[config.mk]
export PLATFORM = asap7
export DESIGN_NAME = icache_ctrl
export DESIGN_NICKNAME = d
export VERILOG_FILES = /design/src/rtl/icache_ctrl.sv
export SDC_FILE = /design/constraint.sdc
export NUM_CORES = 1
export LEC_CHECK = 0
export CAP_MARGIN = 20
export CORE_ASPECT_RATIO = 0.8
export CORE_UTILIZATION = 50
export CORNER = BC
export CTS_CLUSTER_DIAMETER = 5
export DETAILED_ROUTE_END_ITERATION = 8
export DONT_BUFFER_PORTS = 1
export GPL_TIMING_DRIVEN = 0
export HOLD_SLACK_MARGIN = 8.0
export PLACE_DENSITY = 0.69
export SLEW_MARGIN = 10
export SYNTH_ARGS = -nofsm -noshare
export SYNTH_HDL_FRONTEND = slang
export SYNTH_SLANG_ARGS = --single-unit
[constraint.sdc]
# times in ps, capacitances in fF
create_clock -name clk -period 329 [get_ports clk]
set_input_delay 32.9 -clock clk [delete_from_list [all_inputs] [get_ports clk]]
set_output_delay 32.9 -clock clk [all_outputs]
set_load 2 [all_outputs]
[src/rtl/icache_ctrl.sv]
// ============================================================================
// icache_ctrl
// ----------------------------------------------------------------------------
// Instruction-cache controller placed directly in front of the I-cache SRAM.
// Accepts fetch requests from the CPU and drives the SRAM read/fill ports.
// On a miss it refills the block from instruction memory, then returns the
// requested 32-bit instruction word to the fetch stage.
//
// Optional feature macro: ICACHE_FWD_EN (critical-word forwarding)
//   defined   : the FILL cycle also returns the instruction from the refill
//               buffer, then the controller goes straight back to IDLE.
//   undefined : FILL -> REPLAY -> LOOKUP, and the instruction comes back
//               from the SRAM hit that follows.
//
// Ports
//   clk              : clock, all state changes on the rising edge
//   rst              : synchronous active-high reset
//   cpu_req          : fetch request valid
//   cpu_addr         : instruction byte address
//   cpu_ready        : request accepted on the edge where cpu_req && cpu_ready
//   cpu_valid        : cpu_instr valid, one pulse per accepted request
//   cpu_instr        : returned instruction word
//   sram_ren         : SRAM read enable
//   sram_wen         : SRAM fill write enable
//   sram_block_addr  : block address sent to the SRAM
//   sram_data_in     : fill block written into the SRAM
//   sram_hit         : SRAM hit, valid the cycle after sram_ren
//   sram_data_out    : SRAM read block, valid with sram_hit
//   mem_req          : refill request to instruction memory
//   mem_block_addr   : block address being refilled
//   mem_ack          : single-cycle refill acknowledge
//   mem_data         : refill block, valid with mem_ack
// ============================================================================
module icache_ctrl #(
    parameter  int ADDR_W       = 32,
    parameter  int WORD_W       = 32,
    parameter  int BLOCK_WORDS  = 4,
    localparam int OFS_W        = $clog2(BLOCK_WORDS * WORD_W / 8),
    localparam int BLOCK_ADDR_W = ADDR_W - OFS_W,
    localparam int BLOCK_BITS   = BLOCK_WORDS * WORD_W
) (
    input  logic                    clk,
    input  logic                    rst,
    // CPU fetch side
    input  logic                    cpu_req,
    input  logic [ADDR_W-1:0]       cpu_addr,
    output logic                    cpu_ready,
    output logic                    cpu_valid,
    output logic [WORD_W-1:0]       cpu_instr,
    // SRAM array side
    output logic                    sram_ren,
    output logic                    sram_wen,
    output logic [BLOCK_ADDR_W-1:0] sram_block_addr,
    output logic [BLOCK_BITS-1:0]   sram_data_in,
    input  logic                    sram_hit,
    input  logic [BLOCK_BITS-1:0]   sram_data_out,
    // Instruction memory refill side
    output logic                    mem_req,
    output logic [BLOCK_ADDR_W-1:0] mem_block_addr,
    input  logic                    mem_ack,
    input  logic [BLOCK_BITS-1:0]   mem_data
);

    // Byte-within-word bits and word-within-block index width.
    localparam int BYTE_W = $clog2(WORD_W / 8);
    localparam int WIDX_W = $clog2(BLOCK_WORDS);

    typedef enum logic [2:0] {
        IDLE,
        LOOKUP,
        MISS,
        FILL,
        REPLAY
    } state_t;

    state_t                  state;
    state_t                  nstate;
    logic [ADDR_W-1:0]       req_addr;
    logic [BLOCK_BITS-1:0]   fill_buf;
    logic                    accept;

    logic [BLOCK_ADDR_W-1:0] req_blk;
    logic [WIDX_W-1:0]       req_widx;
    logic                    unused_byte_bits;

    always_comb begin
        req_blk          = req_addr[ADDR_W-1:OFS_W];
        req_widx         = req_addr[OFS_W-1:BYTE_W];
        // Byte offset within a word never selects anything.
        unused_byte_bits = ^req_addr[BYTE_W-1:0];
    end

    // ------------------------------------------------------------------
    // State and request/refill registers
    // ------------------------------------------------------------------
    always_ff @(posedge clk) begin
        if (rst) begin
            state    <= IDLE;
            req_addr <= '0;
            fill_buf <= '0;
        end else begin
            state <= nstate;
            if (accept) begin
                req_addr <= cpu_addr;
            end
            if (state == MISS && mem_ack) begin
                fill_buf <= mem_data;
            end
        end
    end

    // ------------------------------------------------------------------
    // Next state and outputs
    // All outputs are forced low while rst is high, so an in-flight miss
    // or fill issues nothing further during the reset cycle.
    // ------------------------------------------------------------------
    always_comb begin
        nstate          = state;
        accept          = 1'b0;
        cpu_ready       = 1'b0;
        cpu_valid       = 1'b0;
        cpu_instr       = '0;
        sram_ren        = 1'b0;
        sram_wen        = 1'b0;
        sram_block_addr = '0;
        sram_data_in    = '0;
        mem_req         = 1'b0;
        mem_block_addr  = '0;

        if (!rst) begin
            case (state)
                IDLE: begin
                    cpu_ready = 1'b1;
                end

                LOOKUP: begin
                    if (sram_hit) begin
                        cpu_valid = 1'b1;
                        cpu_instr = sram_data_out[req_widx * WORD_W +: WORD_W];
                        cpu_ready = 1'b1;
                        nstate    = IDLE;
                    end else begin
                        nstate = MISS;
                    end
                end

                MISS: begin
                    mem_req        = 1'b1;
                    mem_block_addr = req_blk;
                    if (mem_ack) begin
                        nstate = FILL;
                    end
                end

                FILL: begin
                    sram_wen        = 1'b1;
                    sram_block_addr = req_blk;
                    sram_data_in    = fill_buf;
`ifdef ICACHE_FWD_EN
                    cpu_valid = 1'b1;
                    cpu_instr = fill_buf[req_widx * WORD_W +: WORD_W];
                    nstate    = IDLE;
`else
                    nstate = REPLAY;
`endif
                end

                REPLAY: begin
                    sram_ren        = 1'b1;
                    sram_block_addr = req_blk;
                    nstate          = LOOKUP;
                end

                default: begin
                    nstate = IDLE;
                end
            endcase

            // Acceptance overrides the IDLE/LOOKUP-hit defaults above: the
            // new block is looked up in this same cycle (hit pipelining).
            if (cpu_ready && cpu_req) begin
                accept          = 1'b1;
                sram_ren        = 1'b1;
                sram_block_addr = cpu_addr[ADDR_W-1:OFS_W];
                nstate          = LOOKUP;
            end
        end
    end

endmodule

== Word-level counts from Yosys, hierarchy flattened ==
Cells that the tools add are included.

* Register bits: 163
* Latch bits: 0
* Memory bits (writable): 0
* ROM bits: 0
* Input port bits: 293
* Logic and storage cells: 49
* Memories kept: 0

* Add/sub/neg operators: 0
* $mul: 0
* Divide/modulo/power cells: 0
* Order comparisons: 0
* Equality and inequality tests: 7
* Shift operators: 1
* Mux-type cells: 29
* Bitwise gates (word level): 1
* Reductions and logical operators: 7

{| class="wikitable"
|+ Operators with widths
! kind !! count
|-
| $mux W128 || 2
|-
| $mux W28 || 5
|-
| $shiftx A128 B8 Y32 || 1
|-
| $mux W32 || 3
|-
| $mux W1 || 15
|-
| $pmux W3 S5 || 1
|-
| $eq A3 B2 Y1 const B || 2
|-
| $ne A2 B2 Y1 const B || 2
|-
| $reduce_and A2 Y1 || 2
|-
| $reduce_or A2 Y1 || 2
|-
| $eq A3 B1 Y1 const B || 1
|-
| $eq A3 B3 Y1 const B || 1
|-
| $logic_not A3 Y1 || 1
|-
| $mux W3 || 1
|-
| $ne A3 B2 Y1 const B || 1
|-
| $logic_and A1 B1 Y1 || 2
|-
| $mux W2 || 1
|-
| $pmux W1 S2 || 1
|-
| $not A1 Y1 || 1
|}

== Longest topological paths before layout ==
Gate-level depths: netlist (run 1).

* Depth in word-level cells: 6
* Depth in mapped cells: 6
* Mapped depth without buffers: 4

== Least setup slack after synthesis (run 1) ==
No wires, ideal clock.

* Kind: reg-to-output
* Start: register state[2]
* End: output sram_block_addr[10]
* Arrival: 156.9 ps
* Data required time: 296.1 ps
* Setup slack: 139.2 ps
* Stages on the path, launching flop included: 7
* Cells stage by stage: DFFHQNx1 -> INVx2 -> OR4x1 -> BUFx3 -> NAND2x2 -> BUFx3 -> AO32x1

* Word-level cells in the longest chain between the ends: 6
* Elaborated cells on any way between the ends: 11
* Classes of those cells: eq/ne (3); mux (5); reduce/logical (3)

{| class="wikitable"
|+ Ends and longest elaborated chain
! what !! RTL line !! RTL
|-
| from (decl) || 76 || <nowiki>state_t state;</nowiki>
|-
| from (signal assigned) || 102 || <nowiki>state <= nstate;</nowiki>
|-
| $eq A3 B1 Y1 or $logic_not A3 Y1 (tied branches) || 131 || <nowiki>case (state)</nowiki>
|-
| $pmux W1 S2 || 131 ||
|-
| $mux W1 || 130 || <nowiki>if (!rst) begin</nowiki>
|-
| $logic_and A1 B1 Y1 || 181 || <nowiki>if (cpu_ready && cpu_req) begin</nowiki>
|-
| $mux W28 (*) || 181 ||
|-
| $mux W28 (*) || 130 ||
|-
| to (decl) || 53 || <nowiki>output logic [BLOCK_ADDR_W-1:0] sram_block_addr,</nowiki>
|}

Mark *: on every way between the ends. The rest lies on a longest branch, timed or not. The select of a mux whose other input is x is not followed.

== Worst setup path in the final report (run 1) ==
* Start: register state[2]
* End: output sram_data_in[40]

* Word-level cells in the longest chain between the ends: 3

{| class="wikitable"
|+ Ends and longest elaborated chain
! what !! RTL line !! RTL
|-
| $eq A3 B2 Y1 || 131 ||
|-
| $mux W128 || 131 ||
|-
| $mux W128 || 130 ||
|-
| to (decl) || 54 || <nowiki>output logic [BLOCK_BITS-1:0] sram_data_in,</nowiki>
|}

No other way between the ends.

==> results of run 1 <==
area by class of cell:
class / count / area, um^2 / share of cell area
multi-input combinational: 683 / 66.4 / 0.388
clock inverter: 13 / 3.53 / 0.0206
tap: 104 / 3.03 / 0.0177
inverter: 38 / 1.69 / 0.00987
clock buffer: 19 / 3.83 / 0.0224
sequential: 161 / 46.9 / 0.274
buffer: 102 / 9.83 / 0.0573
timing repair buffer: 495 / 36.1 / 0.211
metal layers:
layer	vias to the layer above	routed length, um
M7	-	0
M5	2	335
M3	1437	1980
M6	0	1
M4	402	807
M2	6195	1280
M1	4434	-
cells in the mapped netlist, drive strengths merged:
cell,number,area [um^2]
AND3,1,0.0875
INV,38,1.69
AO21,65,5.69
BUF,102,9.83
OA211,161,18.8
OR4,4,0.437
OR3,2,0.175
AND2,69,6.04
NAND2,128,11.3
AND4,3,0.335
NOR2,157,13.7
AOI21,1,0.117
OR2,32,2.80
AO32,59,6.88
OAI21,1,0.117
DFFHQN,161,46.9
through the flow:
stage | hold slack (ps) | power (mW) | util | setup slack [ps]
floorplan | 38.1 | 1.06 | - | 139
global placement | 38.3 | 1.08 | 0.518 | 117
detailed placement | 38.4 | 1.09 | 0.518 | 117
CTS | -23.2 | 1.86 | 0.614 | 48.7
global route | -4.62 | 1.98 | 0.693 | 34.8
finish | -2.59 | 1.94 | 0.693 | 44.2
worst register-to-register path, delay by kind of cell (launching register included):
kind	cells	stage delay, ps
buffers and inverters	4	72
flip-flops	1	54
AND/OR/NAND/NOR	2	53
AO/OA/AOI/OAI	1	21
cell families (layout without fill, tap and decap cells):
logic type	count (synthesis)	in the layout	share of synthesized area
compound gates	287	287	0.253
buf+inv	140	667	0.0922
flops	161	161	0.376
simple gates	396	396	0.279
power by group:
part / internal, mW / switching (mW) / total (mW)
registers: 0.787 / 0.0283 / 0.816
clock network: 0.373 / 0.374 / 0.748
logic: 0.222 / 0.159 / 0.381
final timing paths:
check                                 start                   endpoint  slack (ps)  cells past startpoint
hold reg to reg   req_addr[31]$_SDFFE_PP0P_  req_addr[31]$_SDFFE_PP0P_          61                      3
setup / recovery      state[2]$_SDFFE_PP0P_           sram_data_in[40]          44                      6
hold / removal                 mem_data[16]  fill_buf[16]$_SDFFE_PP0P_          -3                      3
setup reg to reg      state[0]$_SDFFE_PP0P_  fill_buf[46]$_SDFFE_PP0P_         115                      7
state kept, by name, summed over array words and instances, names as in the netlist:
name      cells
req_addr     30
state         3
fill_buf    128
==> results.sh, run 1 <==
export IMPL_status="complete, but fails checks"
export IMPL_violations="hold timing"
export IMPL_synthCells=984
export IMPL_whs_ps=-2.59
export IMPL_start_util=0.505
export IMPL_cts_resized=0
export IMPL_die_area_um2=317
export IMPL_postCtsSetupBuffers=0
export IMPL_rsz0062_at_grt="false"
export IMPL_use_m2=0.285
export IMPL_stdcell_area_um2=171
export IMPL_synthToLayoutAreaGrowth_pct=37.2
export IMPL_crit_top_cell="BUFx3"
export IMPL_skew_ps=11.9
export IMPL_ir_drop_mv=5.48
export IMPL_cts_buffers=17
export IMPL_cts_sinks=161
export IMPL_cp_slowest_cell="DFFHQNx1"
export IMPL_die_w_um=19.7
export IMPL_root_buffer="BUFx4"
export IMPL_powerDensity_nw_per_um2=11300
export IMPL_crit_path_end_kind="primary output"
export IMPL_cts_tree="done"
export IMPL_layout_commonest_cell="BUFx2"
export IMPL_crit_buf_inv=4
export IMPL_stdcell_count=1615
export IMPL_clock_fmax_ghz=3.51
export IMPL_start_kind="register"
export IMPL_drt_pass1_iter_count=4
export IMPL_crit_family="buffers and inverters"
export IMPL_hold_class="in -> reg"
export IMPL_slew_headroom=0.826
export IMPL_drt_iter0_markers=419
export IMPL_path_clk_slew_ps=14
export IMPL_ys_seq_area_frac=0.376
export IMPL_use_m3=0.255
export IMPL_overflow=0
export IMPL_grt_pass1_wl_um=5640
export IMPL_fin_nets=1791
export IMPL_tightest_slew_ps=55.5
export IMPL_hold_viol_final=21
export IMPL_vias=12470
export IMPL_cts_hold_buf=225
export IMPL_drc_errors=0
export IMPL_wire_per_inst_um=2.73
export IMPL_die_y_um=16.1
export IMPL_nFillCells=1109
export IMPL_grtUsagem4=0.101
export IMPL_dp_hpwl_um=2880
export IMPL_p_leak_nw=113
export IMPL_drt_total_wl_um=4410
export IMPL_synth_seq_cells=161
export IMPL_cts_max_level=4
export IMPL_grt_max_degree=19
export IMPL_slew_violations=0
export IMPL_clk_latency_ps=69
export IMPL_synth_distinct_cells=24
export IMPL_critPathMaxStageDelay_ps=51
export IMPL_maxCapViolCount=0
export IMPL_coreArea_um2=247
export IMPL_grt_usage=0.142
export IMPL_place_gp_congestion=0.617
export IMPL_setup_viol_count_final=0
export IMPL_dp_cells=1088
export IMPL_crit_chain="INVx2 -> OR4x1 -> BUFx3 -> BUFx3 -> BUFx3 -> NOR2x1"
export IMPL_final_cell_mix="BUFx2, OA211x2, DFFHQNx1, NOR2x1, NAND2x1"
export IMPL_syn_cell_area_um2=125
export IMPL_ant_nets=0
export IMPL_period_needed_ps=285
export IMPL_syn_area_per_cell_um2=0.127
export IMPL_antennaDiodeCount=0
export IMPL_crit_type="reg -> out"
export IMPL_syn_num_nets=1277
export IMPL_worstPathMaxFanout=10
export IMPL_ios=514
export IMPL_drive_gt1_frac=0.594
export IMPL_io_buffers=0
export IMPL_crit_arrival_ps=252
export IMPL_synth_warning_count=1
export IMPL_fin_setup_tns_ps=0
export IMPL_grt_pass1_vias=10130
export IMPL_required_ps=296
export IMPL_ctsLongestPathBuffers=2
export IMPL_post_dp_cell_area_um2=128
export IMPL_routed_via_density=7.72
export IMPL_grt_most_used_layer="M2"
export IMPL_fp_row_count=52
export IMPL_period_share=0.866
No activity file was read; power rests on OpenSTA's default activity.
==> inputs of run 2 (changes only) <==
--- a/config.mk
+++ b/config.mk
@@ -14,7 +14,7 @@
 export DONT_BUFFER_PORTS = 1
 export GPL_TIMING_DRIVEN = 0
 export HOLD_SLACK_MARGIN = 8.0
-export PLACE_DENSITY = 0.69
+export PLACE_DENSITY = 0.75
 export SLEW_MARGIN = 10
 export SYNTH_ARGS = -nofsm -noshare
 export SYNTH_HDL_FRONTEND = slang
==> run 2 against run 1 <==
  * The run now ends clean
  * Core utilization is 0.64 points lower
  * Worst setup slack better by 2.5 ps
  * Die area stayed put
  * Clock skew is 7.7 ps lower
  * Register-to-register slack worse by 3 ps
  * Routed wire length is 5.6% higher
  * Largest power group unchanged
==> results.sh, run 2 (same netlist as run 1, synthesis figures left out) <==
export IMPL_routed_via_density=7.94
export IMPL_fin_setup_tns_ps=0
export IMPL_slew_violations=0
export IMPL_top_register="fill_buf"
export IMPL_die_area_um2=317
export IMPL_antennaDiodeCount=0
export IMPL_stdcell_area_um2=170
export IMPL_pre_cts_ws_ps=116
export IMPL_hold_end="fill_buf[63]$_SDFFE_PP0P_"
export IMPL_die_w_um=19.7
export IMPL_power_frac_comb=0.196
export IMPL_vias=12797
export IMPL_hold_viol_final=0
export IMPL_cts_buffers=17
export IMPL_crit_arrival_ps=249
export IMPL_switchingPower_uw=489
export IMPL_crit_top_cell="BUFx3"
export IMPL_p_leak_nw=113
export IMPL_tightest_slew_ps=51.1
export IMPL_regArea_um2=46.9
export IMPL_r2r_setup_slack_ps=113
export IMPL_crit_family="buffers and inverters"
export IMPL_hp_start="mem_data[63]"
export IMPL_final_cell_mix="BUFx2, OA211x2, DFFHQNx1, NOR2x1, NAND2x1"
export IMPL_fin_nets=1790
export IMPL_fp_row_count=52
export IMPL_dp_hpwl_um=2920
export IMPL_layout_setup_ws_ps=46.7
export IMPL_start_kind="register"
export IMPL_skew_ps=4.18
export IMPL_dp_cells=1088
export IMPL_period_share=0.858
export IMPL_io_buffers=0
export IMPL_drt_pass1_iter_count=4
export IMPL_sw_frac_of_total=0.250
export IMPL_seq_power_share=0.418
export IMPL_powerDensity_nw_per_um2=11500
export IMPL_multiInputGateArea_um2=66.4
export IMPL_ctsLongestPathBuffers=2
export IMPL_overflow=0
export IMPL_rsz0062_at_grt="false"
export IMPL_required_ps=296
export IMPL_post_dp_cell_area_um2=128
export IMPL_hold_depth=3
export IMPL_ant_nets=0
export IMPL_cp_slowest_cell="DFFHQNx1"
export IMPL_worstReg2RegEnd="fill_buf[91]$_SDFFE_PP0P_"
export IMPL_largest_reg_flops=128
export IMPL_status="complete, no violations"
export IMPL_period_needed_ps=282
export IMPL_setup_viol_count_final=0
export IMPL_r2r_start="state[0]$_SDFFE_PP0P_"
export IMPL_p_int_mw=1.47
export IMPL_grt_pass1_wl_um=5730
export IMPL_wire_per_inst_um=2.89
export IMPL_critPathMaxStageDelay_ps=56
export IMPL_grt_usage=0.144
export IMPL_worstPathMaxFanout=10
export IMPL_layout_commonest_cell="BUFx2"
export IMPL_cts_tree="done"
export IMPL_cts_sinks=161
export IMPL_place_gp_congestion=0.616
export IMPL_grt_max_degree=17
export IMPL_drive_gt1_frac=0.593
export IMPL_rr_worst_depth=7
export IMPL_ios=514
export IMPL_slew_headroom=0.840
export IMPL_path_clk_slew_ps=12
export IMPL_cts_hold_buf=225
export IMPL_die_y_um=16.1
export IMPL_crit_path_end_kind="primary output"
export IMPL_drt_iter0_markers=337
export IMPL_drc_errors=0
export IMPL_cts_max_level=4
export IMPL_cts_resized=0
export IMPL_postCtsSetupBuffers=0
export IMPL_clkPwrFrac=0.386
export IMPL_crit_type="reg -> out"
export IMPL_top_regs="fill_buf (128), req_addr (30), state (3)"
export IMPL_root_buffer="BUFx4"
export IMPL_clock_fmax_ghz=3.54
export IMPL_grt_pass1_vias=10057
export IMPL_nFillCells=987
export IMPL_clk_latency_ps=63
export IMPL_synthToLayoutAreaGrowth_pct=36.0
export IMPL_crit_buf_inv=3
export IMPL_crit_chain="INVx2 -> OR4x2 -> BUFx3 -> BUFx3 -> NOR2x1"
export IMPL_hold_class="in -> reg"
export IMPL_ir_drop_mv=4.70
export IMPL_coreArea_um2=247
export IMPL_start_util=0.505
export IMPL_stdcell_count=1611
export IMPL_maxCapViolCount=0
export IMPL_drt_total_wl_um=4660
-- run 2: through the flow --
| step | hold WS, ps | total power [mW] | utilization |
|---|---|---|---|
| 2_1_floorplan | 38.1 | 1.06 | - |
| 3_3_place_gp | 38.2 | 1.08 | 0.518 |
| 3_5_place_dp | 38.4 | 1.09 | 0.518 |
| 4_1_cts | -22.8 | 1.87 | 0.608 |
| 5_1_grt | 0.679 | 1.99 | 0.687 |
| 6_report | 3.25 | 1.96 | 0.687 |
-- run 2: layout make-up --
class	count	share of cell area
buffer	102	0.0579
timing repair buffer	494	0.212
multi-input combinational	683	0.391
sequential	161	0.276
clock buffer	25	0.0312
clock inverter	4	0.00335
tap	104	0.0179
inverter	38	0.00996
-- run 2: routing by layer --
metal	global-route usage	wire, um	vias up
M6	0	0	2
M1	-	-	4429
M4	0.0979	806	452
M5	0.0695	389	6
M7	0	0	-
M3	0.268	2180	1564
M2	0.280	1280	6344
-- run 2: power by group through the flow --
stage	combinational (mW)	sequential (mW)	clock (mW)
after detailed placement	0.247	0.840	0
after global routing	0.393	0.819	0.774
final	0.383	0.819	0.756
after global placement	0.245	0.839	0
after CTS	0.302	0.817	0.752
after floorplan	0.223	0.837	0
-- run 2: worst reg2reg max path, stage delays in order (launching register included) --
cell,delay [ps]
DFFHQNx1,56
INVx2,19
OR4x2,42
BUFx12f,20
BUFx6f,22
NAND2x1,12
OA211x2,22
BUFx2,14
-- run 2: how the worst max path moves through the flow --
stage	from	endpoint	slack, ps	cells after the start
after floorplan	state[2]$_SDFFE_PP0P_	sram_block_addr[10]	139	6
after global placement	state[2]$_SDFFE_PP0P_	sram_data_in[16]	115	6
after detailed placement	state[2]$_SDFFE_PP0P_	sram_data_in[16]	116	6
after CTS	state[2]$_SDFFE_PP0P_	sram_data_in[16]	46	6
after global routing	state[2]$_SDFFE_PP0P_	sram_data_in[16]	38	6
final	state[0]$_SDFFE_PP0P_	mem_block_addr[21]	47	5
==> inputs of run 3 (changes only) <==
--- a/config.mk
+++ b/config.mk
@@ -5,6 +5,7 @@
 export SDC_FILE = /design/constraint.sdc
 export NUM_CORES = 1
 export LEC_CHECK = 0
+export ABC_AREA = 1
 export CAP_MARGIN = 20
 export CORE_ASPECT_RATIO = 0.8
 export CORE_UTILIZATION = 50
==> run 3 against run 2 <==
  * Non-clock buffer count grew 81
  * Power shrank 3.1%
  * Core utilization shrank 2.7 points
  * Synthesized area grew 31%
  * Design area grew 25%
  * Critical path type unchanged
  * Largest power group unchanged
==> results.sh, run 3 <==
export IMPL_status="complete, no violations"
export IMPL_synth_xor_area_share=0
export IMPL_ant_nets=0
export IMPL_grt_pass1_vias=12373
export IMPL_synth_compound_area_frac=0.313
export IMPL_clk_latency_ps=66
export IMPL_drt_total_wl_um=5220
export IMPL_vias=14711
export IMPL_synth_warning_count=1
export IMPL_fin_nets=2084
export IMPL_die_y_um=18.2
export IMPL_synthToLayoutAreaGrowth_pct=29.3
export IMPL_hold_depth=5
export IMPL_drc_errors=0
export IMPL_clock_fmax_ghz=3.51
export IMPL_tightest_slew_ps=55.1
export IMPL_synth_area_leaders="DFFHQNx1, NAND3x1, AOI21x1, AO21x1, OAI21x1"
export IMPL_hold_class="in -> reg"
export IMPL_layout_commonest_cell="BUFx2"
export IMPL_use_m3=0.263
export IMPL_routed_via_density=7.65
export IMPL_synth_comb_area_leader="compound AO/OA/AOI/OAI gates"
export IMPL_power_frac_comb=0.222
export IMPL_ir_drop_mv=3.81
export IMPL_hold_viol_final=0
export IMPL_regArea_um2=46.9
export IMPL_p_leak_nw=144
export IMPL_drive_gt1_frac=0.440
export IMPL_top_regs="fill_buf (128), req_addr (30), state (3)"
export IMPL_crit_path_end_kind="primary output"
export IMPL_path_clk_slew_ps=13
export IMPL_grtUsagem4=0.0728
export IMPL_synth_seq_cells=161
export IMPL_fin_setup_tns_ps=0
export IMPL_nFillCells=1380
export IMPL_switchingPower_uw=576
export IMPL_cts_tree="done"
export IMPL_sw_frac_of_total=0.304
export IMPL_fp_row_count=59
export IMPL_grt_usage=0.138
export IMPL_antennaDiodeCount=0
export IMPL_grt_max_degree=17
export IMPL_multiInputGateArea_um2=99.8
export IMPL_cts_sinks=161
export IMPL_wire_per_inst_um=2.71
export IMPL_seq_power_share=0.408
export IMPL_crit_arrival_ps=252
export IMPL_synth_ff_type="DFFHQNx1"
export IMPL_die_area_um2=405
export IMPL_cts_max_level=4
export IMPL_ctsLongestPathBuffers=2
export IMPL_grt_most_used_layer="M2"
export IMPL_crit_type="reg -> out"
export IMPL_setup_viol_count_final=0
export IMPL_netlist_top_cells_count="AOI21x1, DFFHQNx1, NAND3x1, AO21x1, NOR2x1"
export IMPL_die_w_um=22.3
export IMPL_period_needed_ps=285
export IMPL_skew_ps=7.65
export IMPL_place_gp_congestion=0.600
export IMPL_yosys_area_top_type_share=0.286
export IMPL_maxCapViolCount=0
export IMPL_syn_num_nets=1526
export IMPL_stdcell_count=1922
export IMPL_root_buffer="BUFx4"
export IMPL_slew_headroom=0.828
export IMPL_synth_most_common_cell="AOI21x1"
export IMPL_post_dp_cell_area_um2=168
export IMPL_coreArea_um2=322
export IMPL_grt_pass1_wl_um=7080
export IMPL_period_share=0.865
export IMPL_largest_reg_flops=128
export IMPL_drt_iter0_markers=369
export IMPL_rsz0062_at_grt="false"
export IMPL_hp_start="mem_data[25]"
export IMPL_async_reset_ff_frac=0
export IMPL_required_ps=296
export IMPL_synth_adder_area_share=0
export IMPL_syn_cell_area_um2=164
export IMPL_dp_cells=1351
export IMPL_postCtsSetupBuffers=0
export IMPL_top_register="fill_buf"
export IMPL_io_buffers=0
export IMPL_whs_ps=7.57
export IMPL_worstReg2RegEnd="fill_buf[11]$_SDFFE_PP0P_"
export IMPL_final_cell_mix="BUFx2, AOI21x1, DFFHQNx1, NAND3x1, AO21x1"
export IMPL_synth_distinct_cells=26
export IMPL_yosysTopAreaCell="DFFHQNx1"
export IMPL_r2r_start="state[2]$_SDFFE_PP0P_"
export IMPL_start_util=0.510
export IMPL_synthCells=1233
export IMPL_p_int_mw=1.32
export IMPL_r2r_setup_slack_ps=117
export IMPL_dp_hpwl_um=3510
export IMPL_ys_seq_area_frac=0.286
export IMPL_drt_pass1_iter_count=4
export IMPL_powerDensity_nw_per_um2=8940
export IMPL_stdcell_area_um2=212
export IMPL_cts_buffers=17
export IMPL_cts_resized=0
export IMPL_syn_area_per_cell_um2=0.133
export IMPL_synthSimpleGateAreaFrac=0.295
export IMPL_slew_violations=0
export IMPL_rr_worst_depth=8
export IMPL_start_kind="register"
export IMPL_overflow=0
export IMPL_clkPwrFrac=0.370
export IMPL_hold_end="fill_buf[25]$_SDFFE_PP0P_"
export IMPL_worstPathMaxFanout=10
export IMPL_use_m2=0.287
export IMPL_ios=514
run 3: layer usage:
| metal | part of all wire | wire (um) |
|---|---|---|
| M7 | 0 | 0 |
| M6 | 0 | 0 |
| M5 | 0.067 | 351 |
| M4 | 0.15 | 793 |
| M3 | 0.47 | 2470 |
| M2 | 0.31 | 1600 |
run 3: power groups by stage:
stage	Sequential [mW]	Combinational (mW)	Clock, mW
global placement	0.798	0.310	0
global route	0.774	0.434	0.728
floorplan	0.797	0.283	0
finish	0.774	0.422	0.702
detailed placement	0.798	0.312	0
CTS	0.774	0.367	0.703
run 3: final cells by class:
cell class / count / area share
Multi-Input combinational cell: 893 / 0.470
Sequential cell: 161 / 0.221
Timing Repair Buffer: 539 / 0.185
Buffer: 138 / 0.0731
Clock buffer: 23 / 0.0204
Tap cell: 118 / 0.0162
Inverter: 41 / 0.00886
Clock inverter: 9 / 0.00501
run 3: worst max path at each step:
| stage | startpoint | to | slack [ps] | cells past startpoint |
|---|---|---|---|---|
| 6_report | state[0]$_SDFFE_PP0P_ | sram_data_in[51] | 44 | 6 |
| 5_1_grt | state[0]$_SDFFE_PP0P_ | sram_data_in[51] | 34 | 6 |
| 4_1_cts | state[0]$_SDFFE_PP0P_ | sram_data_in[51] | 56 | 6 |
| 3_5_place_dp | state[1]$_SDFFE_PP0P_ | sram_data_in[51] | 126 | 6 |
| 3_3_place_gp | state[0]$_SDFFE_PP0P_ | sram_data_in[49] | 126 | 6 |
| 2_1_floorplan | state[2]$_SDFFE_PP0P_ | sram_block_addr[10] | 143 | 6 |
run 3: timing repair:
item,4_1_cts,5_1_grt
hold buffers,279,260
setup endpoints to repair,0,0
hold endpoints to repair,159,118
run 3: cells by family after synthesis:
kind of cell,count (synthesis)
compound gates,480
simple gates,413
flops,161
buf+inv,179
run 3: critical path: stages, from the launching register on:
cell and delay (ps):
DFFHQNx1 53, INVx2 20, AND3x4 25, NAND2x2 11
BUFx12f 19, BUFx12f 23, NOR2x1 14
run 3: metrics by stage:
step | util | setup slack (ps) | power, mW
after floorplan | - | 143 | 1.08
after global placement | 0.521 | 126 | 1.11
after detailed placement | 0.521 | 126 | 1.11
after CTS | 0.601 | 55.9 | 1.84
after global routing | 0.660 | 34.3 | 1.94
final | 0.660 | 44.3 | 1.90
